File: src/rtl/hub75_scan_seq_pkg.sv
// rtl/hub75_scan_seq_pkg.sv - shared definitions for the HUB75 row scan sequencer
//
// Purpose : FSM state encodings shared by the hub75 blocks, plus the
//           control bundle passed from the top-level FSM to the row sequencer.
// Contents: ST_IDLE..ST_PAINT (2-bit state codes), row_ctrl_t.
// Config  : HUB75_SCAN_INTERLEAVE_EN selects the interleaved row order in
//           hub75_row_seq; nothing in this package depends on it.

package hub75_scan_seq_pkg;

    localparam logic [1:0] ST_IDLE  = 2'd0;
    localparam logic [1:0] ST_LOAD  = 2'd1;
    localparam logic [1:0] ST_WAIT  = 2'd2;
    localparam logic [1:0] ST_PAINT = 2'd3;

    // start: begin a new frame (latch row count, row 0)
    // step : advance to the next row of the frame (issued in PAINT)
    typedef struct packed {
        logic start;
        logic step;
    } row_ctrl_t;

endpackage

File: src/rtl/hub75_scan_seq_if.sv
// rtl/hub75_scan_seq_if.sv - panel-side handshake bundle of the row scan sequencer
//
// Purpose : groups the BCM painter and frame-buffer readout handshakes.
// Signals : bcm_row/bcm_go/bcm_rdy      - paint request to the BCM block
//           fb_row_addr/fb_row_load/fb_row_rdy - back-buffer preload
//           fb_row_swap                  - front/back buffer swap strobe
// Modports: master = sequencer, slave = BCM / frame-buffer side.

interface hub75_scan_seq_if #(
    parameter int LOG_N_ROWS = 5
);
    logic [LOG_N_ROWS-1:0] bcm_row;
    logic                  bcm_go;
    logic                  bcm_rdy;
    logic [LOG_N_ROWS-1:0] fb_row_addr;
    logic                  fb_row_load;
    logic                  fb_row_rdy;
    logic                  fb_row_swap;

    modport master (
        output bcm_row, bcm_go, fb_row_addr, fb_row_load, fb_row_swap,
        input  bcm_rdy, fb_row_rdy
    );

    modport slave (
        input  bcm_row, bcm_go, fb_row_addr, fb_row_load, fb_row_swap,
        output bcm_rdy, fb_row_rdy
    );
endinterface

File: src/rtl/hub75_row_seq.sv
// rtl/hub75_row_seq.sv - row register, row-count clamp and last-row detection
//
// Purpose : holds the current row, the per-frame row count rows_q and
//           computes the last-row flag for the sequencer FSM.
// Ports   : clk, rst      - clock, synchronous active-high reset
//           start         - frame start: latch clamped cfg_rows, row 0
//           step          - advance to the next row (wraps to 0 after last)
//           cfg_rows      - requested row count (0 or > N_ROWS means N_ROWS)
//           row           - current row index
//           last          - current row is the final row of the frame
// Config  : HUB75_SCAN_INTERLEAVE_EN defined -> order 0,2,4..,1,3,5..;
//           undefined -> linear order 0..rows_q-1 and no phase bit.

import hub75_scan_seq_pkg::*;

module hub75_row_seq #(
    parameter int N_ROWS     = 32,
    parameter int LOG_N_ROWS = $clog2(N_ROWS)
) (
    input  logic                  clk,
    input  logic                  rst,
    input  logic                  start,
    input  logic                  step,
    input  logic [LOG_N_ROWS:0]   cfg_rows,
    output logic [LOG_N_ROWS-1:0] row,
    output logic                  last
);

    localparam logic [LOG_N_ROWS:0]   N_ROWS_W = N_ROWS[LOG_N_ROWS:0];
    localparam logic [LOG_N_ROWS:0]   ONE_W    = 1;
    localparam logic [LOG_N_ROWS-1:0] ROW_ZERO = '0;

    logic [LOG_N_ROWS:0]   rows_q, rows_d;
    logic [LOG_N_ROWS:0]   rows_clamped;
    logic [LOG_N_ROWS-1:0] row_q, row_d;
    logic [LOG_N_ROWS:0]   row_ext;

    assign row_ext      = {1'b0, row_q};
    assign rows_clamped = ((cfg_rows == '0) || (cfg_rows > N_ROWS_W)) ? N_ROWS_W : cfg_rows;
    assign row          = row_q;

`ifdef HUB75_SCAN_INTERLEAVE_EN
    localparam logic [LOG_N_ROWS:0]   TWO_W   = 2;
    localparam logic [LOG_N_ROWS-1:0] ROW_ONE = 1;

    logic                phase_q, phase_d;
    logic [LOG_N_ROWS:0] row_p2;

    // row+2 cannot overflow: row <= N_ROWS-1, so row+2 < 2*N_ROWS
    assign row_p2 = row_ext + TWO_W;

    // The frame ends on the final odd row; a one-row frame has no odd phase.
    assign last = (rows_q == ONE_W) || (phase_q && !(row_p2 < rows_q));

    always_comb begin
        rows_d  = rows_q;
        row_d   = row_q;
        phase_d = phase_q;
        if (start) begin
            rows_d  = rows_clamped;
            row_d   = ROW_ZERO;
            phase_d = 1'b0;
        end else if (step) begin
            if (last) begin
                row_d   = ROW_ZERO;
                phase_d = 1'b0;
            end else if (row_p2 < rows_q) begin
                row_d = row_p2[LOG_N_ROWS-1:0];
            end else begin
                // even phase exhausted: continue with the odd rows
                row_d   = ROW_ONE;
                phase_d = 1'b1;
            end
        end
    end

    always_ff @(posedge clk) begin
        if (rst) begin
            rows_q  <= N_ROWS_W;
            row_q   <= ROW_ZERO;
            phase_q <= 1'b0;
        end else begin
            rows_q  <= rows_d;
            row_q   <= row_d;
            phase_q <= phase_d;
        end
    end
`else
    logic [LOG_N_ROWS:0] row_p1;

    assign row_p1 = row_ext + ONE_W;
    assign last   = (row_p1 == rows_q);

    always_comb begin
        rows_d = rows_q;
        row_d  = row_q;
        if (start) begin
            rows_d = rows_clamped;
            row_d  = ROW_ZERO;
        end else if (step) begin
            row_d = last ? ROW_ZERO : row_p1[LOG_N_ROWS-1:0];
        end
    end

    always_ff @(posedge clk) begin
        if (rst) begin
            rows_q <= N_ROWS_W;
            row_q  <= ROW_ZERO;
        end else begin
            rows_q <= rows_d;
            row_q  <= row_d;
        end
    end
`endif

endmodule

File: src/rtl/hub75_scan_seq.sv
// rtl/hub75_scan_seq.sv - HUB75 row scan sequencer (top)
//
// Purpose : walks the rows of a frame, preloading each row into the
//           frame-buffer back-buffer, then swapping buffers and firing the
//           BCM painter. Supports single-shot and continuous loop operation
//           with a stop-at-frame-end request, a frame counter and a
//           frame-end strobe.
// Ports   : clk, rst                  - clock, synchronous active-high reset
//           cfg_rows                  - active rows, sampled at frame start
//           ctrl_go / ctrl_rdy        - start request (IDLE only) / idle flag
//           ctrl_loop                 - level: restart after the last row
//           ctrl_stop                 - pulse: finish frame, then IDLE
//           pnl (hub75_scan_seq_if.master) - BCM and frame-buffer handshakes
//           frame_end                 - strobe in PAINT of the last row
//           frame_cnt                 - completed frames, wrapping
// Config  : HUB75_SCAN_INTERLEAVE_EN selects interleaved row order (see
//           hub75_row_seq).

import hub75_scan_seq_pkg::*;

module hub75_scan_seq #(
    parameter int N_ROWS      = 32,
    parameter int LOG_N_ROWS  = $clog2(N_ROWS),
    parameter int FRAME_CNT_W = 8
) (
    input  logic                   clk,
    input  logic                   rst,
    input  logic [LOG_N_ROWS:0]    cfg_rows,
    input  logic                   ctrl_go,
    input  logic                   ctrl_loop,
    input  logic                   ctrl_stop,
    output logic                   ctrl_rdy,
    hub75_scan_seq_if.master       pnl,
    output logic                   frame_end,
    output logic [FRAME_CNT_W-1:0] frame_cnt
);

    localparam logic [FRAME_CNT_W-1:0] CNT_ONE = 1;

    logic [1:0]             state_q, state_d;
    logic                   stop_q, stop_d;
    logic [FRAME_CNT_W-1:0] cnt_q, cnt_d;
    row_ctrl_t              rc;
    logic [LOG_N_ROWS-1:0]  row;
    logic                   last;

    hub75_row_seq #(
        .N_ROWS     (N_ROWS),
        .LOG_N_ROWS (LOG_N_ROWS)
    ) u_row_seq (
        .clk      (clk),
        .rst      (rst),
        .start    (rc.start),
        .step     (rc.step),
        .cfg_rows (cfg_rows),
        .row      (row),
        .last     (last)
    );

    always_comb begin
        state_d  = state_q;
        rc       = '0;
        case (state_q)
            ST_IDLE: begin
                if (ctrl_go) begin
                    state_d  = ST_LOAD;
                    rc.start = 1'b1;
                end
            end
            ST_LOAD: begin
                state_d = ST_WAIT;
            end
            ST_WAIT: begin
                if (pnl.bcm_rdy && pnl.fb_row_rdy) begin
                    state_d = ST_PAINT;
                end
            end
            ST_PAINT: begin
                rc.step = 1'b1;
                if (!last) begin
                    state_d = ST_LOAD;
                end else if (ctrl_loop && !stop_q && !ctrl_stop) begin
                    // loop restart re-samples cfg_rows like a fresh go
                    state_d  = ST_LOAD;
                    rc.start = 1'b1;
                end else begin
                    state_d = ST_IDLE;
                end
            end
            default: begin
                state_d = ST_IDLE;
            end
        endcase
    end

    // A stop seen alongside go in IDLE survives into the frame, so that
    // frame ends in IDLE even with ctrl_loop held high.
    assign stop_d = (state_d == ST_IDLE) ? 1'b0 : (stop_q || ctrl_stop);

    assign frame_end = (state_q == ST_PAINT) && last;
    assign cnt_d     = frame_end ? (cnt_q + CNT_ONE) : cnt_q;

    always_ff @(posedge clk) begin
        if (rst) begin
            state_q <= ST_IDLE;
            stop_q  <= 1'b0;
            cnt_q   <= '0;
        end else begin
            state_q <= state_d;
            stop_q  <= stop_d;
            cnt_q   <= cnt_d;
        end
    end

    assign ctrl_rdy        = (state_q == ST_IDLE);
    assign frame_cnt       = cnt_q;
    assign pnl.fb_row_load = (state_q == ST_LOAD);
    assign pnl.bcm_go      = (state_q == ST_PAINT);
    assign pnl.fb_row_swap = (state_q == ST_PAINT);
    assign pnl.bcm_row     = row;
    assign pnl.fb_row_addr = row;

endmodule
File: src/flat_wrapper.sv
// flat-port wrapper written by rule: the top's interface ports become plain ports
module hub75_scan_seq_flat 
#(
    parameter int N_ROWS      = 32,
    parameter int LOG_N_ROWS  = $clog2(N_ROWS),
    parameter int FRAME_CNT_W = 8
)
  (clk, rst, cfg_rows, ctrl_go, ctrl_loop, ctrl_stop, ctrl_rdy, frame_end, frame_cnt, pnl_bcm_row, pnl_bcm_go, pnl_fb_row_addr, pnl_fb_row_load, pnl_fb_row_swap, pnl_bcm_rdy, pnl_fb_row_rdy);
  hub75_scan_seq_if #(.LOG_N_ROWS(LOG_N_ROWS)) pnl_i ();
  input  logic clk;
  input  logic rst;
  input  logic [LOG_N_ROWS:0] cfg_rows;
  input  logic ctrl_go;
  input  logic ctrl_loop;
  input  logic ctrl_stop;
  output logic ctrl_rdy;
  output logic frame_end;
  output logic [FRAME_CNT_W-1:0] frame_cnt;
  output wire logic [$bits(pnl_i.bcm_row)-1:0] pnl_bcm_row;
  output wire logic [$bits(pnl_i.bcm_go)-1:0] pnl_bcm_go;
  output wire logic [$bits(pnl_i.fb_row_addr)-1:0] pnl_fb_row_addr;
  output wire logic [$bits(pnl_i.fb_row_load)-1:0] pnl_fb_row_load;
  output wire logic [$bits(pnl_i.fb_row_swap)-1:0] pnl_fb_row_swap;
  input wire logic [$bits(pnl_i.bcm_rdy)-1:0] pnl_bcm_rdy;
  input wire logic [$bits(pnl_i.fb_row_rdy)-1:0] pnl_fb_row_rdy;
  assign pnl_bcm_row = pnl_i.bcm_row;
  assign pnl_bcm_go = pnl_i.bcm_go;
  assign pnl_fb_row_addr = pnl_i.fb_row_addr;
  assign pnl_fb_row_load = pnl_i.fb_row_load;
  assign pnl_fb_row_swap = pnl_i.fb_row_swap;
  assign pnl_i.bcm_rdy = pnl_bcm_rdy;
  assign pnl_i.fb_row_rdy = pnl_fb_row_rdy;
  hub75_scan_seq #(.N_ROWS(N_ROWS), .LOG_N_ROWS(LOG_N_ROWS), .FRAME_CNT_W(FRAME_CNT_W)) u_core (.clk(clk), .rst(rst), .cfg_rows(cfg_rows), .ctrl_go(ctrl_go), .ctrl_loop(ctrl_loop), .ctrl_stop(ctrl_stop), .ctrl_rdy(ctrl_rdy), .pnl(pnl_i), .frame_end(frame_end), .frame_cnt(frame_cnt));
endmodule
File: config.mk
export PLATFORM = ihp-sg13g2
export DESIGN_NAME = hub75_scan_seq_flat
export DESIGN_NICKNAME = d
export VERILOG_FILES = /design/src/rtl/hub75_scan_seq_pkg.sv /design/src/rtl/hub75_scan_seq_if.sv /design/src/rtl/hub75_row_seq.sv /design/src/rtl/hub75_scan_seq.sv /design/src/flat_wrapper.sv
export SDC_FILE = /design/constraint.sdc
export NUM_CORES = 1
export LEC_CHECK = 0
export BUFFER_PORTS_ARGS = -buffer_cell sg13g2_buf_2
export CORE_MARGIN = 20
export CORE_UTILIZATION = 30
export CTS_BUF_LIST = sg13g2_buf_2
export DETAILED_ROUTE_END_ITERATION = 10
export PLACE_DENSITY = 0.51
export SYNTH_ARGS = -nofsm -noshare
export SYNTH_HDL_FRONTEND = slang
export SYNTH_HIERARCHICAL = 1
export SYNTH_SLANG_ARGS = --single-unit
File: constraint.sdc
create_clock -name clk -period 3.1 [get_ports clk]
set_input_delay 0.62 -clock clk [delete_from_list [all_inputs] [get_ports clk]]
set_output_delay 0.62 -clock clk [all_outputs]
set_load 0.01 [all_outputs]
File: ihp-sg13g2_excerpts/config.mk
# Some lines of ihp-sg13g2/config.mk
# A value set with ?= is a default, which the design's own settings replace.
export DONT_USE_CELLS += \
sg13g2_lgcp_1 \
sg13g2_sighold \
sg13g2_slgcp_1 \
sg13g2_dfrbp_2
export CORE_MARGIN ?= 17.5
export PLACE_DENSITY ?= 0.65
export MIN_ROUTING_LAYER    ?= Metal2
export MAX_ROUTING_LAYER    ?= Metal5
File: ihp-sg13g2_excerpts/tech.lef
# Some lines of ihp-sg13g2/lef/sg13g2_tech.lef
LAYER Metal2
  TYPE ROUTING ;
  DIRECTION VERTICAL ;
  PITCH 0.48 ;
  WIDTH 0.20 ;
END Metal2
LAYER Metal3
  TYPE ROUTING ;
  DIRECTION HORIZONTAL ;
  PITCH 0.42 ;
  WIDTH 0.20 ;
END Metal3
LAYER Metal4
  TYPE ROUTING ;
  DIRECTION VERTICAL ;
  PITCH 0.48 ;
  WIDTH 0.20 ;
END Metal4
LAYER Metal5
  TYPE ROUTING ;
  DIRECTION HORIZONTAL ;
  PITCH 0.42 ;
  WIDTH 0.20 ;
END Metal5
# Some lines of ihp-sg13g2/lef/sg13g2_stdcell.lef
SITE CoreSite
  CLASS CORE ;
  SIZE 0.48 BY 3.78 ;
END CoreSite
File: ihp-sg13g2_excerpts/setRC.tcl
# Some lines of ihp-sg13g2/setRC.tcl
# Resistance in kohm and capacitance in pF, per um of wire. Final timing uses extracted values instead.
set_layer_rc -layer Metal2 -resistance 2.53519E-03 -capacitance 1.69121E-04
set_layer_rc -layer Metal3 -resistance 1.54329E-03 -capacitance 1.82832E-04
set_layer_rc -layer Metal4 -resistance 6.31424E-04 -capacitance 1.66454E-04
set_layer_rc -layer Metal5 -resistance 6.84051E-04 -capacitance 8.57431E-05
set_wire_rc -signal -resistance 2.07259E-03 -capacitance 1.73072E-04
set_wire_rc -clock -resistance 2.48603E-03 -capacitance 1.44812E-04
File: ihp-sg13g2_excerpts/cells.lib
/* Excerpt of the cell library that the flow read, with its values unchanged. It holds, for a
   selection of cell families, the type with the most total area after synthesis (run 1). Some cells
   of the worst setup path after synthesis (run 1) are included. Delay tables are given for some
   arcs of that path. Other cells, attributes and tables are omitted. */
/* ihp-sg13g2/lib/sg13g2_stdcell_typ_1p20V_25C.lib */
library (sg13g2_stdcell_typ_1p20V_25C) {
  delay_model : table_lookup;
  capacitive_load_unit (1,pf);
  leakage_power_unit : "1pW";
  time_unit : "1ns";
  voltage_unit : "1V";
  nom_temperature : 25;
  nom_voltage : 1.2;
  operating_conditions (sg13g2_stdcell_typ_1p20V_25C) {
    process : 1;
    temperature : 25;
    voltage : 1.2;
  }
  lu_table_template (TIMING_DELAY_7x7ds1) {
    variable_1 : input_net_transition;
    variable_2 : total_output_net_capacitance;
  }
  cell (sg13g2_a21oi_1) {
    area : 9.072;
    cell_leakage_power : 114.477;
    pin (Y) {
      direction : "output";
      function : "!((A1*A2)+B1)";
    }
    pin (A1) {
      direction : "input";
      capacitance : 0.00301392;
    }
    pin (A2) {
      direction : "input";
      capacitance : 0.00304949;
    }
    pin (B1) {
      direction : "input";
      capacitance : 0.00287829;
    }
  }
  cell (sg13g2_dfrbpq_1) {
    area : 48.9888;
    cell_leakage_power : 510.516;
    pin (Q) {
      direction : "output";
      function : "IQ";
      timing () {
        related_pin : "CLK";
        timing_sense : non_unate;
        timing_type : rising_edge;
        cell_rise (TIMING_DELAY_7x7ds1) {
          index_1 ("0.0186, 0.0966, 0.174, 0.3294, 0.6408, 1.263, 2.5074");
          index_2 ("0.001, 0.0234, 0.039, 0.0648, 0.108, 0.18, 0.3");
          values ( \
            "0.156312, 0.221556, 0.264872, 0.336742, 0.456284, 0.655461, 0.98727", \
            "0.193883, 0.259702, 0.303134, 0.374646, 0.494267, 0.693571, 1.02603", \
            "0.219552, 0.28525, 0.328671, 0.400172, 0.519756, 0.718981, 1.05283", \
            "0.258003, 0.323679, 0.367198, 0.438686, 0.558207, 0.75734, 1.0894", \
            "0.313349, 0.378983, 0.422406, 0.494019, 0.613563, 0.812697, 1.14462", \
            "0.389671, 0.455303, 0.498808, 0.570266, 0.689911, 0.889149, 1.22102", \
            "0.492522, 0.55849, 0.601935, 0.673454, 0.793027, 0.992345, 1.32417" \
          );
        }
      }
    }
    pin (CLK) {
      direction : "input";
      capacitance : 0.00276968;
    }
    pin (D) {
      direction : "input";
      capacitance : 0.00141962;
    }
    pin (RESET_B) {
      direction : "input";
      capacitance : 0.00508666;
    }
    ff (IQ,IQN) {
      clear : "RESET_B'";
      clocked_on : "CLK";
      next_state : "D";
    }
  }
  cell (sg13g2_nor2_1) {
    area : 7.2576;
    cell_leakage_power : 82.9235;
    pin (Y) {
      direction : "output";
      function : "!(A+B)";
    }
    pin (A) {
      direction : "input";
      capacitance : 0.00304068;
    }
    pin (B) {
      direction : "input";
      capacitance : 0.00291906;
    }
  }
  cell (sg13g2_nor3_1) {
    area : 9.072;
    pin (Y) {
      direction : "output";
      function : "!(A+B+C)";
      timing () {
        related_pin : "B";
        timing_sense : negative_unate;
        timing_type : combinational;
        cell_rise (TIMING_DELAY_7x7ds1) {
          index_1 ("0.0186, 0.0966, 0.174, 0.3294, 0.6408, 1.263, 2.5074");
          index_2 ("0.001, 0.0234, 0.039, 0.0648, 0.108, 0.18, 0.3");
          values ( \
            "0.0713288, 0.270165, 0.406929, 0.632144, 1.00944, 1.63824, 2.68612", \
            "0.0964829, 0.298894, 0.436026, 0.66196, 1.03993, 1.66866, 2.71678", \
            "0.112423, 0.325133, 0.462346, 0.688677, 1.06671, 1.69619, 2.74478", \
            "0.133441, 0.375226, 0.51581, 0.743072, 1.12124, 1.75103, 2.80035", \
            "0.161297, 0.45986, 0.614888, 0.851935, 1.23404, 1.86441, 2.91316", \
            "0.203621, 0.587076, 0.772111, 1.03961, 1.44614, 2.08793, 3.13766", \
            "0.268895, 0.768212, 1.00489, 1.33168, 1.80298, 2.50073, 3.58586" \
          );
        }
      }
    }
    pin (A) {
      direction : "input";
      capacitance : 0.00301098;
    }
    pin (B) {
      direction : "input";
      capacitance : 0.00302226;
    }
    pin (C) {
      direction : "input";
      capacitance : 0.00289876;
    }
  }
  cell (sg13g2_o21ai_1) {
    area : 9.072;
    cell_leakage_power : 126.64;
    pin (Y) {
      direction : "output";
      function : "!((A1+A2)*B1)";
    }
    pin (A1) {
      direction : "input";
      capacitance : 0.00337155;
    }
    pin (A2) {
      direction : "input";
      capacitance : 0.0033406;
    }
    pin (B1) {
      direction : "input";
      capacitance : 0.00320963;
    }
  }
  cell (sg13g2_xnor2_1) {
    area : 14.5152;
    cell_leakage_power : 194.767;
    pin (Y) {
      direction : "output";
      function : "!(A^B)";
    }
    pin (A) {
      direction : "input";
      capacitance : 0.00562179;
    }
    pin (B) {
      direction : "input";
      capacitance : 0.00508831;
    }
  }
  cell (sg13g2_xor2_1) {
    area : 14.5152;
    pin (X) {
      direction : "output";
      function : "(A^B)";
      timing () {
        related_pin : "B";
        timing_sense : non_unate;
        timing_type : combinational;
        cell_rise (TIMING_DELAY_7x7ds1) {
          index_1 ("0.0186, 0.0966, 0.174, 0.3294, 0.6408, 1.263, 2.5074");
          index_2 ("0.001, 0.0234, 0.039, 0.0648, 0.108, 0.18, 0.3");
          values ( \
            "0.0503842, 0.183117, 0.273298, 0.42212, 0.670837, 1.08611, 1.77777", \
            "0.0767082, 0.215298, 0.305925, 0.455268, 0.704626, 1.11947, 1.81107", \
            "0.0917659, 0.242442, 0.334193, 0.483548, 0.733268, 1.14924, 1.83965", \
            "0.110112, 0.290423, 0.388171, 0.540913, 0.791505, 1.20698, 1.89884", \
            "0.129515, 0.36617, 0.480128, 0.647618, 0.907891, 1.32669, 2.01918", \
            "0.146347, 0.473285, 0.617567, 0.817638, 1.10967, 1.55317, 2.25524", \
            "0.167825, 0.612529, 0.808798, 1.06911, 1.42587, 1.9389, 2.69711" \
          );
        }
      }
    }
    pin (A) {
      direction : "input";
      capacitance : 0.00574527;
    }
    pin (B) {
      direction : "input";
      capacitance : 0.00513561;
    }
  }
}
# == Word level (Yosys, flattened, before mapping) ==
# Cells that the tools add are included.
# Widths: inputs -> output; s select.
# word_totals
register_bits,22
out_inout_bits,23
in_bits,13
word_cells,37
# op_classes
n_reduce_logical,13
muxes,12
addsub,2
n_eq_ne,4
order_cmp,1
# op_table
cell,count
$add 8x1->8 const B,1
$pmux 2 s4,1
$add 5x1->6 const B,1
$eq 6x6->1,1
$gt 6x6->1 const B,1
$logic_not 6->1,1
$mux 1,6
$mux 6,1
$mux 5,1
$eq 2x2->1 const B,2
$logic_and 1x1->1,4
$logic_not 2->1,2
$mux 2,2
$reduce_or 2->1,2
$eq 2x1->1 const B,1
$logic_not 1->1,2
$logic_or 1x1->1,2
$pmux 1 s2,1

# == Depth between registers and ports, before layout ==
# Gate-level depths: netlist (run 1).
# logic_depth
ltp_word,8
ltp_mapped,12
mapped_depth_nobuf,11

# == Cells and area by module ==
# The synthesis (run 1) kept the hierarchy.
# modules_own_cells
mod,cells_per_inst,area_each_um2,seq_area_each_um2,n_inst
hub75_row_seq,83,1251.9,538.9,1
hub75_scan_seq,65,1034.2,538.9,1

# == Worst setup path before layout (run 1) ==
# OpenSTA, ideal clock, no wires.
# synth_path
path_kind,register -> output
from,"register u_core.u_row_seq.row_q[1], in the netlist u_core/u_row_seq/row[1]"
to,output frame_end
required_ps,2480
path_buffers,1
setup_slack_ps,1237
path_stages_with_launch,8
t_arrival_ps,1243
path_cell_list,dfrbpq_1 > buf_8 > nand4_1 > xor2_1 > a221oi_1 > nor3_1 > nand3_1 > inv_2
# synth_between
elab_chain_len,3
# synth_lines
item,line_no,source
from (decl),hub75_row_seq.sv:35,"logic [LOG_N_ROWS-1:0] row_q, row_d;"
from (signal assigned),hub75_row_seq.sv:111,row_q <= row_d;
$add 5x1->6,hub75_row_seq.sv:91,assign row_p1 = row_ext + ONE_W;
$eq 6x6->1,hub75_row_seq.sv:92,assign last = (row_p1 == rows_q);
via u_core.last,hub75_scan_seq.sv:45,logic last;
$logic_and 1x1->1,hub75_scan_seq.sv:100,assign frame_end = (state_q == ST_PAINT) && last;
to (decl),flat_wrapper.sv:17,output logic frame_end;
# The timed path passes the listed nets, and every way through them passes these cells.

# == Worst setup path in the final report (run 1) ==
# layout_path
from,"register u_core.u_row_seq.row_q[0], in the netlist u_core/u_row_seq/row[0]"
to,output frame_end
# The elaborated chain is that of the path after synthesis.

# == Cells and area after synthesis (run 1), for the excerpt's cell types ==
# synth_cells_by_type
cell,count,total_area_um2
dfrbpq_1,22,1077.8
xnor2_1,11,159.7
nor2_1,18,130.6
o21ai_1,10,90.7
a21oi_1,9,81.6
nor3_1,8,72.6
xor2_1,3,43.5
other types (18),67,629.6
total,148,2286.1

# == Worst setup path after synthesis (run 1), arc by arc ==
# OpenSTA, ideal clock, no wires.
# synth_launch
path_kind,register -> output
launch_clock_arrival_ns,0.0000
# synth_path_arcs
cell,arc,edge_in_out,in_slew_ns,fanout,output_load_pF,cell_delay_ns
dfrbpq_1,CLK to Q,rise to rise,0.0000,3,0.0210,0.2055
buf_8,A to X,rise to rise,0.0939,8,0.0274,0.1029
nand4_1,B to Y,rise to fall,0.0305,5,0.0172,0.2048
xor2_1,B to X,fall to rise,0.2291,1,0.0030,0.1130
a221oi_1,A2 to Y,rise to fall,0.0664,3,0.0117,0.1245
nor3_1,B to Y,fall to rise,0.1167,2,0.0058,0.1446
nand3_1,C to Y,rise to fall,0.1237,7,0.0240,0.2369
inv_2,A to Y,fall to rise,0.2208,5,0.0243,0.1111
# synth_capture
t_arrival_ns,1.2433
required_ns,2.4800
setup_slack_ns,1.2367

==> summary.txt, run 1 <==
Detailed routing
  – DRT iter0 DRCs: 35
  – TritonRoute pass-1 iters: 4
  – DRC violations left: 0
  – Routed Wire Length: 4.32 mm
  – Average wire per standard cell: 21.0 µm
  – Vias per cell: 5.38
  – Post-DRT Antenna Nets: 0
  – Via count: 1108

Finish
  – Filler cells: 495
  – Fin nets: 219
  – Share of layout cells above drive strength 1: 20.4%
  – Final instance area: 2760 µm²
  – Antenna fix cells: 0
  – Final Core Density: 38.2%
  – Area delta synth->final: 20.7%

Clock network
  – Worst-case clock buffer depth: 2
  – Setup bufs post-CTS: 0
  – Num CTS Buffers: 5
  – TritonCTS clock tree: built
  – Sink Count: 22
  – Worst-path clk slew: 0.07 ns
  – H-tree Lvls: 2
  – Post-CTS resize count: 0
  – Clock Latency Late Sink: 0.20 ns
  – CTS Hold Bufs: 0
  – Root Buffer: buf_2

Setup path
  – Critical path's top delay family: simple AND/OR/NAND/NOR gates
  – Max FO, Critical Path: 7
  – Critical Path Source Type: flip-flop
  – CP max stage cell: nand3_1
  – CP arrival: 1.80 ns
  – CP bufs+invs: 3
  – Req. time, crit path: 2.48 ns
  – CP endpoint kind: output pin
  – Setup CP Type: reg -> out
  – Largest stage delay on the critical path: 0.30 ns
  – Crit path cell chain: buf_1 > nand4_1 > xor2_1 > a221oi_1 > nor3_1 > nand3_1 > inv_2 > buf_2

Synth
  – Netlist Area Pre-Place: 2290 µm²
  – Yosys cell types: 25
  – Mean Syn Cell Area: 15.4 µm²
  – Seq/Total Area, Yosys: 47.1%
  – FF+latch count, synth: 22
  – Synth area leader: dfrbpq_1
  – Synthesis Warnings: 5
  – Most frequent cell after synthesis: dfrbpq_1
  – Synth area leaders: dfrbpq_1 (47%), xnor2_1 (7.0%), nor2_1 (5.7%)
  – Cells after synthesis: 148
  – Share of the synthesized area in the top cell type: 47.1%
  – Top FF cell, synth: dfrbpq_1
  – Synth top cells by count: dfrbpq_1 (22), nor2_1 (18), xnor2_1 (11)

Power
  – Worst vdd ir: 0.924 mV
  – Static leakage: 0.281 µW
  – Final Power: 557 µW
  – Cell Pwr Density: 202 nW/µm²

STA
  – Setup TNS: 0 ns
  – Final Hold Vio Count: 0
  – Crit share post-route: 78.1%
  – Fmax: 413 MHz
  – RSZ-0062 raised after global routing: no
  – Final setup skew: 0.0108 ns
  – Min Hold Slack: 0.327 ns
  – Final setup fails: 0
  – Worst-margin pin slew: 0.310 ns
  – Fin crit period: 2.42 ns
  – Max transition margin: 87.6%
  – Final Max Tran Viols: 0
  – Pins over their fanout limit: 0

Placed design
  – Placed instance area: 2700 µm²
  – Number of port buffers: 35
  – Routability congestion estimate: 0.496
  – Post-DP HPWL: 3.51 mm

Floorplan
  – IO Count: 36
  – Core area: 7220 µm²
  – Die height: 127 µm
  – Rows: 22
  – Die width: 127 µm
  – Initial cell density of the core: 31.6%
  – N_taps: 0
  – Die ar.: 16200 µm²

Global routing
  – Vias in the first global route: 1125
  – GRT Overall Usage: 3.87%
  – Initial antenna violation count: 0
  – Global-route wire length before repair: 6.83 mm
  – Largest net degree at the start of global routing: 9
  – Global route overflow: 0

Run
  – MaxCap Viol Count: 0

Status
  – Outcome: completed

Hold path
  – Hold crit path type: reg -> reg
-- through the flow --
stage               setup WS [ns]  std cells
finish                      0.679        206
global route                0.431        206
CTS                         0.647        206
detailed placement          0.872        199
global placement            0.975        199
floorplan                    1.24        168
-- path summary, 6_finish.rpt --
path                                                 from                                       to  slack (ns)  cells after the start
hold / removal    u_core/u_row_seq/rows_q[3]$_SDFFE_PP0P_  u_core/u_row_seq/rows_q[3]$_SDFFE_PP0P_        0.33                      2
setup reg to reg     u_core/u_row_seq/row[0]$_SDFFE_PP0P_  u_core/u_row_seq/rows_q[4]$_SDFFE_PP0P_        0.86                     10
hold reg to reg   u_core/u_row_seq/rows_q[3]$_SDFFE_PP0P_  u_core/u_row_seq/rows_q[3]$_SDFFE_PP0P_        0.33                      2
setup / recovery     u_core/u_row_seq/row[0]$_SDFFE_PP0P_                                frame_end        0.68                      8
-- worst register-to-register path, stage by stage, from the launching register on --
cell and delay (ns):
dfrbpq_1 0.24, buf_1 0.14, nand4_1 0.25, xor2_1 0.13, a221oi_1 0.15, nor3_1 0.17, nand3_1 0.30, o21ai_1 0.35
buf_1 0.20, nand3b_1 0.12, a21oi_1 0.09
-- cells by family (layout without fill, tap and decap cells) --
group / count (synthesis) / in the layout / synth area share, %
compound gates: 23 / 23 / 10.0
xor+xnor: 14 / 14 / 8.89
buf+inv: 18 / 56 / 5.87
flops: 22 / 22 / 47.1
other cells: 2 / 22 / 0.635
simple gates: 69 / 69 / 27.5
-- placed cells by master, fill, tap and decap left out --
cell type,count
nor4_1,7
inv_1,9
and2_1,2
dfrbpq_1,22
inv_2,1
xor2_1,3
nor4_2,1
nand2_1,10
or2_1,1
o21ai_1,10
buf_2,40
and3_1,2
tiehi,22
nor2_1,18
nand2b_1,7
nand4_1,1
nand3_1,5
buf_1,6
nor3_1,8
xnor2_1,11
nor2b_1,2
a21o_1,1
a21oi_1,9
nand3b_1,5
a221oi_1,3
-- area by class of cell --
| class | instances | area, µm² | share of cell area (%) |
|---|---|---|---|
| Sequential cell | 22 | 1080 | 39.1 |
| Inverter | 8 | 45.4 | 1.64 |
| Multi-Input combinational cell | 106 | 1060 | 38.4 |
| Timing Repair Buffer | 41 | 361 | 13.1 |
| Clock inverter | 2 | 10.9 | 0.394 |
| Clock buffer | 5 | 45.4 | 1.64 |
| Tie cell | 22 | 160 | 5.79 |
-- state kept, by name, indices dropped and copies added (netlist names) --
register,cells
u_core/state_q,2
u_core/u_row_seq/rows_q,6
u_core/u_row_seq/row,5
u_core/stop_q,1
u_core/frame_cnt,8
-- where the power goes --
| part | internal [µW] | total, µW | switching (µW) |
|---|---|---|---|
| registers | 393 | 402 | 8.64 |
| clock network | 34.3 | 98.1 | 63.6 |
| logic | 26.2 | 56.7 | 30.5 |
-- metal layers --
layer | part of all wire [%] | vias up | wire (µm) | GRT usage (%)
Metal1 | - | 609 | - | -
Metal2 | 53 | 463 | 2300 | 9.73
Metal3 | 43 | 36 | 1870 | 6.04
Metal4 | 3.5 | 0 | 153 | 0.207
Metal5 | 0 | - | 0 | 0
No activity file was read; power rests on OpenSTA's default activity.
==> run 2: changes to the inputs <==
Clock period 3.1 ns to 2.3 ns, I/O delays scaled along.
==> run 2 against run 1 <==
Sequential share of layout area shrank 0.61 points. Via count up 0.45%. First-iteration DRC count up 86%. Routed wire length is 3.2% higher. Hold slack improved by 0.0025 ns. Final cell count is 2.4% higher. Clock power rose by 35%. Non-clock buffer count is 5 higher. Power increased by 35%. Utilization rose by 0.60 points.
==> summary.txt, run 2 (synthesis results as in run 1) <==
Hold path
  – Hold crit path type: reg -> reg
  – Hold path cells: 2 (unchanged)

Power
  – Cell Pwr Density: 268 nW/µm² (+33%)
  – Combinational share of power: 10.4% (+0.2 points)
  – Switching pwr: 139 µW (+35%)
  – Sw Share: 18.5% (+0.038 points)
  – Seq pwr share: 72.1% (about the same)
  – Clock power frac: 17.5% (about the same)
  – Static leakage: 0.278 µW (-1.0%)
  – P_int: 612 µW (+35%)
  – Final Power: 752 µW (+35%)
  – Worst vdd ir: 2.35 mV (+150%)

STA
  – Final Hold Vio Count: 0 (unchanged)
  – Final Max Tran Viols: 0 (unchanged)
  – Pins over their fanout limit: 0 (unchanged)
  – RSZ-0062 raised after global routing: no
  – Setup TNS: 0 ns (unchanged)
  – Crit share post-route: 90.2%
  – Fmax: 482 MHz
  – Final setup fails: 0 (unchanged)
  – Final worst slack: 0.225 ns (-0.454 ns)
  – Fin crit period: 2.08 ns
  – Max transition margin: 88.2% (+0.55 points)
  – Worst-margin pin slew: 0.296 ns (-0.0138 ns)
  – Final setup skew: 0.0113 ns (+0.000497 ns)

Floorplan
  – Rows: 22 (unchanged)
  – IO Count: 36 (unchanged)
  – Die ar.: 16200 µm² (unchanged)
  – N_taps: 0 (unchanged)
  – Die width: 127 µm (unchanged)
  – Die height: 127 µm (unchanged)
  – Initial cell density of the core: 31.6% (unchanged)
  – Core area: 7220 µm² (unchanged)

Finish
  – Multi-input gate area: 1060 µm² (unchanged)
  – Area delta synth->final: 22.6%
  – Final Core Density: 38.8% (+0.60 points)
  – Share of layout cells above drive strength 1: 20.4% (about the same)
  – Filler cells: 501 (+1.2%)
  – Commonest non-fill, non-tap cell in the layout: buf_2
  – Final instance area: 2800 µm² (+1.6%)
  – Register area: 1080 µm² (unchanged)
  – Most frequent cells in the layout: buf_2 (40), dfrbpq_1 (22), tiehi (22)
  – Largest register FFs: 8 (unchanged)
  – Antenna fix cells: 0 (unchanged)
  – Fin nets: 224 (+2.3%)

Clock network
  – H-tree Lvls: 2 (unchanged)
  – CTS Hold Bufs: 0 (unchanged)
  – Root Buffer: buf_2
  – TritonCTS clock tree: built
  – Worst-case clock buffer depth: 2 (unchanged)
  – Worst-path clk slew: 0.07 ns (about the same)
  – Num CTS Buffers: 5 (unchanged)
  – Post-CTS resize count: 0 (unchanged)
  – Sink Count: 22 (unchanged)
  – Clock Latency Late Sink: 0.21 ns (about the same)

Detailed routing
  – Vias per cell: 5.27 (-1.9%)
  – Routed Wire Length: 4.46 mm (+3.2%)
  – TritonRoute pass-1 iters: 4 (unchanged)
  – Post-DRT Antenna Nets: 0 (unchanged)
  – DRC violations left: 0 (unchanged)
  – DRT iter0 DRCs: 65 (+86%)
  – Via count: 1113 (+0.45%)
  – Average wire per standard cell: 21.1 µm (+0.72%)

Setup path
  – Flop2flop setup slack: 0.45 ns (-0.41 ns)
  – CP arrival: 1.62 ns (-0.18 ns)
  – Setup CP Type: reg -> out
  – Cell count of the worst reg-to-reg path: 11 (+1)
  – Critical Path Source Type: flip-flop
  – Max FO, Critical Path: 8 (+1)
  – Req. time, crit path: 1.84 ns (-0.64 ns)
  – CP endpoint kind: output pin

Global routing
  – GRT Overall Usage: 4.08% (+0.20 points)
  – Global route overflow: 0 (unchanged)
  – Largest net degree at the start of global routing: 9 (unchanged)
  – Global-route wire length before repair: 7.22 mm (+5.8%)
  – Vias in the first global route: 1209 (+7.5%)
  – Initial antenna violation count: 0 (unchanged)

Status
  – Outcome: completed

Placed design
  – Number of port buffers: 35 (unchanged)
  – Pre-CTS WS: 0.359 ns (-0.513 ns)
  – Placed instance area: 2730 µm² (+0.81%)
  – Routability congestion estimate: 0.497 (+0.20%)
  – Post-DP HPWL: 3.61 mm (+2.8%)

Run
  – MaxCap Viol Count: 0 (unchanged)
run 2: metrics by stage:
step / std cells / hold WS (ns)
finish: 211 / 0.329
global route: 211 / 0.350
CTS: 209 / 0.330
detailed placement: 202 / 0.312
global placement: 202 / 0.311
floorplan: 168 / 0.280
run 2: timing repair:
item,in CTS,in global routing
setup buffers,0,2
endpoints found under the setup margin,0,1
hold endpoints to repair,0,0
run 2: final timing paths:
path | start | endpoint
max | u_core/u_row_seq/row[2]$_SDFFE_PP0P_ | frame_end
min reg2reg | u_core/u_row_seq/rows_q[2]$_SDFFE_PP0P_ | u_core/u_row_seq/rows_q[2]$_SDFFE_PP0P_
min | u_core/u_row_seq/rows_q[2]$_SDFFE_PP0P_ | u_core/u_row_seq/rows_q[2]$_SDFFE_PP0P_
max reg2reg | u_core/u_row_seq/row[2]$_SDFFE_PP0P_ | u_core/u_row_seq/rows_q[4]$_SDFFE_PP0P_
run 2: power groups by stage:
stage | Combinational (µW) | Sequential (µW) | Clock [µW]
finish | 78.0 | 542 | 132
global route | 87.9 | 542 | 154
CTS | 78.2 | 542 | 137
detailed placement | 77.9 | 553 | 0
global placement | 77.2 | 552 | 0
floorplan | 49.3 | 550 | 0
run 2: per-layer routing:
layer   wire, µm  track usage, %
Metal5         0               0
Metal2      2450            10.1
Metal3      1990            6.67
Metal4        18               0
run 2: final cells by class:
| cell class | instances | area share, % |
|---|---|---|
| Clock buffer | 5 | 1.62 |
| Clock inverter | 2 | 0.388 |
| Inverter | 8 | 1.62 |
| Multi-Input combinational cell | 106 | 37.8 |
| Sequential cell | 22 | 38.4 |
| Tie cell | 22 | 5.70 |
| Timing Repair Buffer | 46 | 14.4 |
run 2: critical path, stage by stage, from the launching register on:
cell	delay, ns
dfrbpq_1	0.27
nand4_1	0.15
buf_4	0.12
xor2_1	0.10
a221oi_1	0.27
nor3_1	0.11
nand3_1	0.08
buf_1	0.14
inv_2	0.08
buf_2	0.10
==> run 3: changes to the inputs <==
Settings changed: ABC_AREA set to 1, PLACE_DENSITY 0.51 to 0.53.
Clock period 2.3 ns to 1.8 ns, I/O delays scaled along.
==> run 3 against run 2 <==
First-iteration DRC count down 63%. Sequential power up 26%. Largest power group unchanged. Count of clock-buffer cells in the layout unchanged. Sequential share of layout area is 0.20 points lower. Register-to-register slack got worse by 0.37 ns. Global-route usage fell by 0.28 points. Clock power grew 25%. Critical endpoint is now u_core/frame_cnt[7]$_SDFFE_PP0P_. Area after synthesis shrank 4.2%. Die area decreased by 2.9%. Critical path type is now reg -> reg. Hold slack got worse by 0.0045 ns.
==> summary.txt, run 3 <==
Setup path
  – Critical Path Source Type: flip-flop
  – Req. time, crit path: 1.88 ns (+0.04 ns)
  – CP arrival: 1.79 ns (+0.17 ns)
  – Setup CP Type: reg -> reg
  – CP endpoint kind: flip-flop
  – Max FO, Critical Path: 6 (-2)

Detailed routing
  – Vias per cell: 4.85 (-8.0%)
  – Routed Wire Length: 4.18 mm (-6.3%)
  – DRC violations left: 0 (unchanged)
  – Post-DRT Antenna Nets: 0 (unchanged)
  – Via count: 1111 (-0.18%)
  – TritonRoute pass-1 iters: 3 (-1)
  – Average wire per standard cell: 18.3 µm (-14%)
  – DRT iter0 DRCs: 24 (-63%)

STA
  – Max transition margin: 93.2% (+5.0 points)
  – Crit share post-route: 95.4%
  – Min Hold Slack: 0.325 ns (-0.00452 ns)
  – Final worst slack: 0.0824 ns (-0.142 ns)
  – Final setup fails: 0 (unchanged)
  – Fin crit period: 1.72 ns
  – Final setup skew: 0.0113 ns (+0.00000350 ns)
  – RSZ-0062 raised after global routing: yes
  – Fmax: 582 MHz
  – Final Hold Vio Count: 0 (unchanged)
  – Pins over their fanout limit: 0 (unchanged)
  – Worst-margin pin slew: 0.171 ns (-0.125 ns)
  – Final Max Tran Viols: 0 (unchanged)

Clock network
  – Worst-case clock buffer depth: 2 (unchanged)
  – Clock Latency Late Sink: 0.20 ns (about the same)
  – TritonCTS clock tree: built
  – H-tree Lvls: 2 (unchanged)
  – Num CTS Buffers: 5 (unchanged)
  – Sink Count: 22 (unchanged)
  – Root Buffer: buf_2
  – Worst-path clk slew: 0.07 ns (about the same)

Synth
  – Synth area leaders: dfrbpq_1 (49%), nand2_1 (10%), nor2_1 (6.3%)
  – Most frequent cell after synthesis: nand2_1
  – FF+latch count, synth: 22 (unchanged)
  – Mean Syn Cell Area: 14.0 µm² (-9.1%)
  – Synth top cells by count: nand2_1 (31), dfrbpq_1 (22), nor2_1 (19)
  – Share of the synthesized area in the top cell type: 49.2% (+2.1 points)
  – Synth area leader: dfrbpq_1
  – Cells after synthesis: 156 (+5.4%)
  – Seq/Total Area, Yosys: 49.2% (+2.1 points)
  – Netlist Area Pre-Place: 2190 µm² (-4.2%)
  – Top FF cell, synth: dfrbpq_1
  – Synthesis Warnings: 5 (unchanged)
  – Yosys cell types: 21 (-16%)

Global routing
  – GRT Overall Usage: 3.80% (-0.28 points)
  – Global route overflow: 0 (unchanged)
  – Vias in the first global route: 1089 (-9.9%)
  – Global-route wire length before repair: 6.61 mm (-8.5%)
  – Initial antenna violation count: 0 (unchanged)
  – Largest net degree at the start of global routing: 8 (-1)

Power
  – Final Power: 922 µW (+23%)
  – Cell Pwr Density: 326 nW/µm² (+21%)
  – Static leakage: 0.249 µW (-10%)
  – Worst vdd ir: 2.21 mV (-6.2%)

Finish
  – Filler cells: 456 (-9.0%)
  – Final Core Density: 42.0% (+3.2 points)
  – Share of layout cells above drive strength 1: 26.6% (+6.3 points)
  – Antenna fix cells: 0 (unchanged)
  – Most frequent cells in the layout: buf_2 (44), nand2_1 (29), tiehi (22)
  – Commonest non-fill, non-tap cell in the layout: buf_2
  – Largest register FFs: 8 (unchanged)
  – Final instance area: 2830 µm² (+1.0%)
  – Area delta synth->final: 29.3%
  – Fin nets: 242 (+8.0%)

Placed design
  – Placed instance area: 2650 µm² (-2.6%)
  – Routability congestion estimate: 0.503 (+1.2%)
  – Post-DP HPWL: 3.31 mm (-8.1%)
  – Pre-CTS WS: 0.0877 ns (-0.271 ns)
  – Number of port buffers: 35 (unchanged)

Floorplan
  – Core area: 6740 µm² (-6.7%)
  – IO Count: 36 (unchanged)
  – Rows: 21 (-4.5%)
  – Die height: 125 µm (-1.5%)
  – Initial cell density of the core: 32.5% (+0.83 points)
  – Die ar.: 15700 µm² (-2.9%)
  – N_taps: 0 (unchanged)
  – Die width: 125 µm (-1.5%)

Status
  – Outcome: completed

Hold path
  – Hold crit path type: reg -> reg

Run
  – MaxCap Viol Count: 0 (unchanged)
run 3: cell types whose count changed in the layout (fill, tap and decap cells not counted), moves of 4 or more:
| cell | previous run | this run |
|---|---|---|
| nand2b_1 | 7 | 3 |
| nor4_1 | 7 | 0 |
| nand3b_1 | 5 | 0 |
| nand2_2 | 0 | 6 |
| inv_1 | 9 | 18 |
| nand2_1 | 10 | 29 |
| xnor2_1 | 11 | 6 |
| buf_2 | 40 | 44 |
run 3: cell type report:
class	instances	area [µm²]	share of cell area, %
Clock buffer	5	45.4	1.60
Clock inverter	2	10.9	0.384
Inverter	18	105	3.72
Multi-Input combinational cell	107	956	33.8
Sequential cell	22	1080	38.2
Tie cell	22	160	5.64
Timing Repair Buffer	53	472	16.7
run 3: final timing paths:
check | startpoint | end | slack, ns | cells after the start
worst max-delay path | u_core/u_row_seq/row[1]$_SDFFE_PP0P_ | u_core/frame_cnt[7]$_SDFFE_PP0P_ | 0.08 | 16
worst min-delay path | u_core/u_row_seq/rows_q[1]$_SDFFE_PP0P_ | u_core/u_row_seq/rows_q[1]$_SDFFE_PP0P_ | 0.32 | 2
worst max register to register | u_core/u_row_seq/row[1]$_SDFFE_PP0P_ | u_core/frame_cnt[7]$_SDFFE_PP0P_ | 0.08 | 16
worst min register to register | u_core/u_row_seq/rows_q[1]$_SDFFE_PP0P_ | u_core/u_row_seq/rows_q[1]$_SDFFE_PP0P_ | 0.32 | 2
run 3: metal layers:
| layer | GRT usage, % | wire [µm] | part of all wire, % | vias up |
|---|---|---|---|---|
| Metal5 | 0 | 0 | 0 | - |
| Metal4 | 0 | 19 | 0.45 | 0 |
| Metal3 | 6.08 | 1850 | 44 | 6 |
| Metal2 | 9.53 | 2310 | 55 | 477 |
| Metal1 | - | - | - | 628 |
run 3: critical path, cell delays in order (launching register included):
cell      delay (ns)
dfrbpq_2        0.22
buf_2           0.08
nand3_1         0.12
nand2_2         0.07
nand3_1         0.07
nand2_1         0.04
nand2_1         0.05
nor2b_1         0.08
nand2_2         0.07
inv_2           0.03
nand3_1         0.10
buf_2           0.12
buf_2           0.08
nor3_2          0.16
nand3_1         0.16
nand2b_2        0.05
nor2b_2         0.09
run 3: cell families after synthesis:
kind of cell              share of synthesized area (%)
AOI/OAI and AO/OA                                  7.87
DFF                                                49.2
and+or+nand+nor                                    31.5
other                                             0.663
xor gates and xnor gates                           3.98
buffers and inverters                              6.79
run 3: stage by stage:
stage | TNS, ns | std cells
2_1_floorplan | 0 | 176
3_3_place_gp | 0 | 211
3_5_place_dp | 0 | 211
4_1_cts | 0 | 221
5_1_grt | -0.162 | 229
6_report | 0 | 229
run 3: power by group:
group | internal, µW | total (µW) | switching (µW)
clock | 59.0 | 165 | 106
combinational | 29.7 | 71.9 | 42.2
sequential | 676 | 685 | 9.53
run 3: what timing repair did:
item	4_1_cts	5_1_grt
resized for setup	5	7
pin swaps	1	8
setup buffers	3	8
gates cloned	0	0
setup endpoints to repair	1	9
hold buffers	0	0
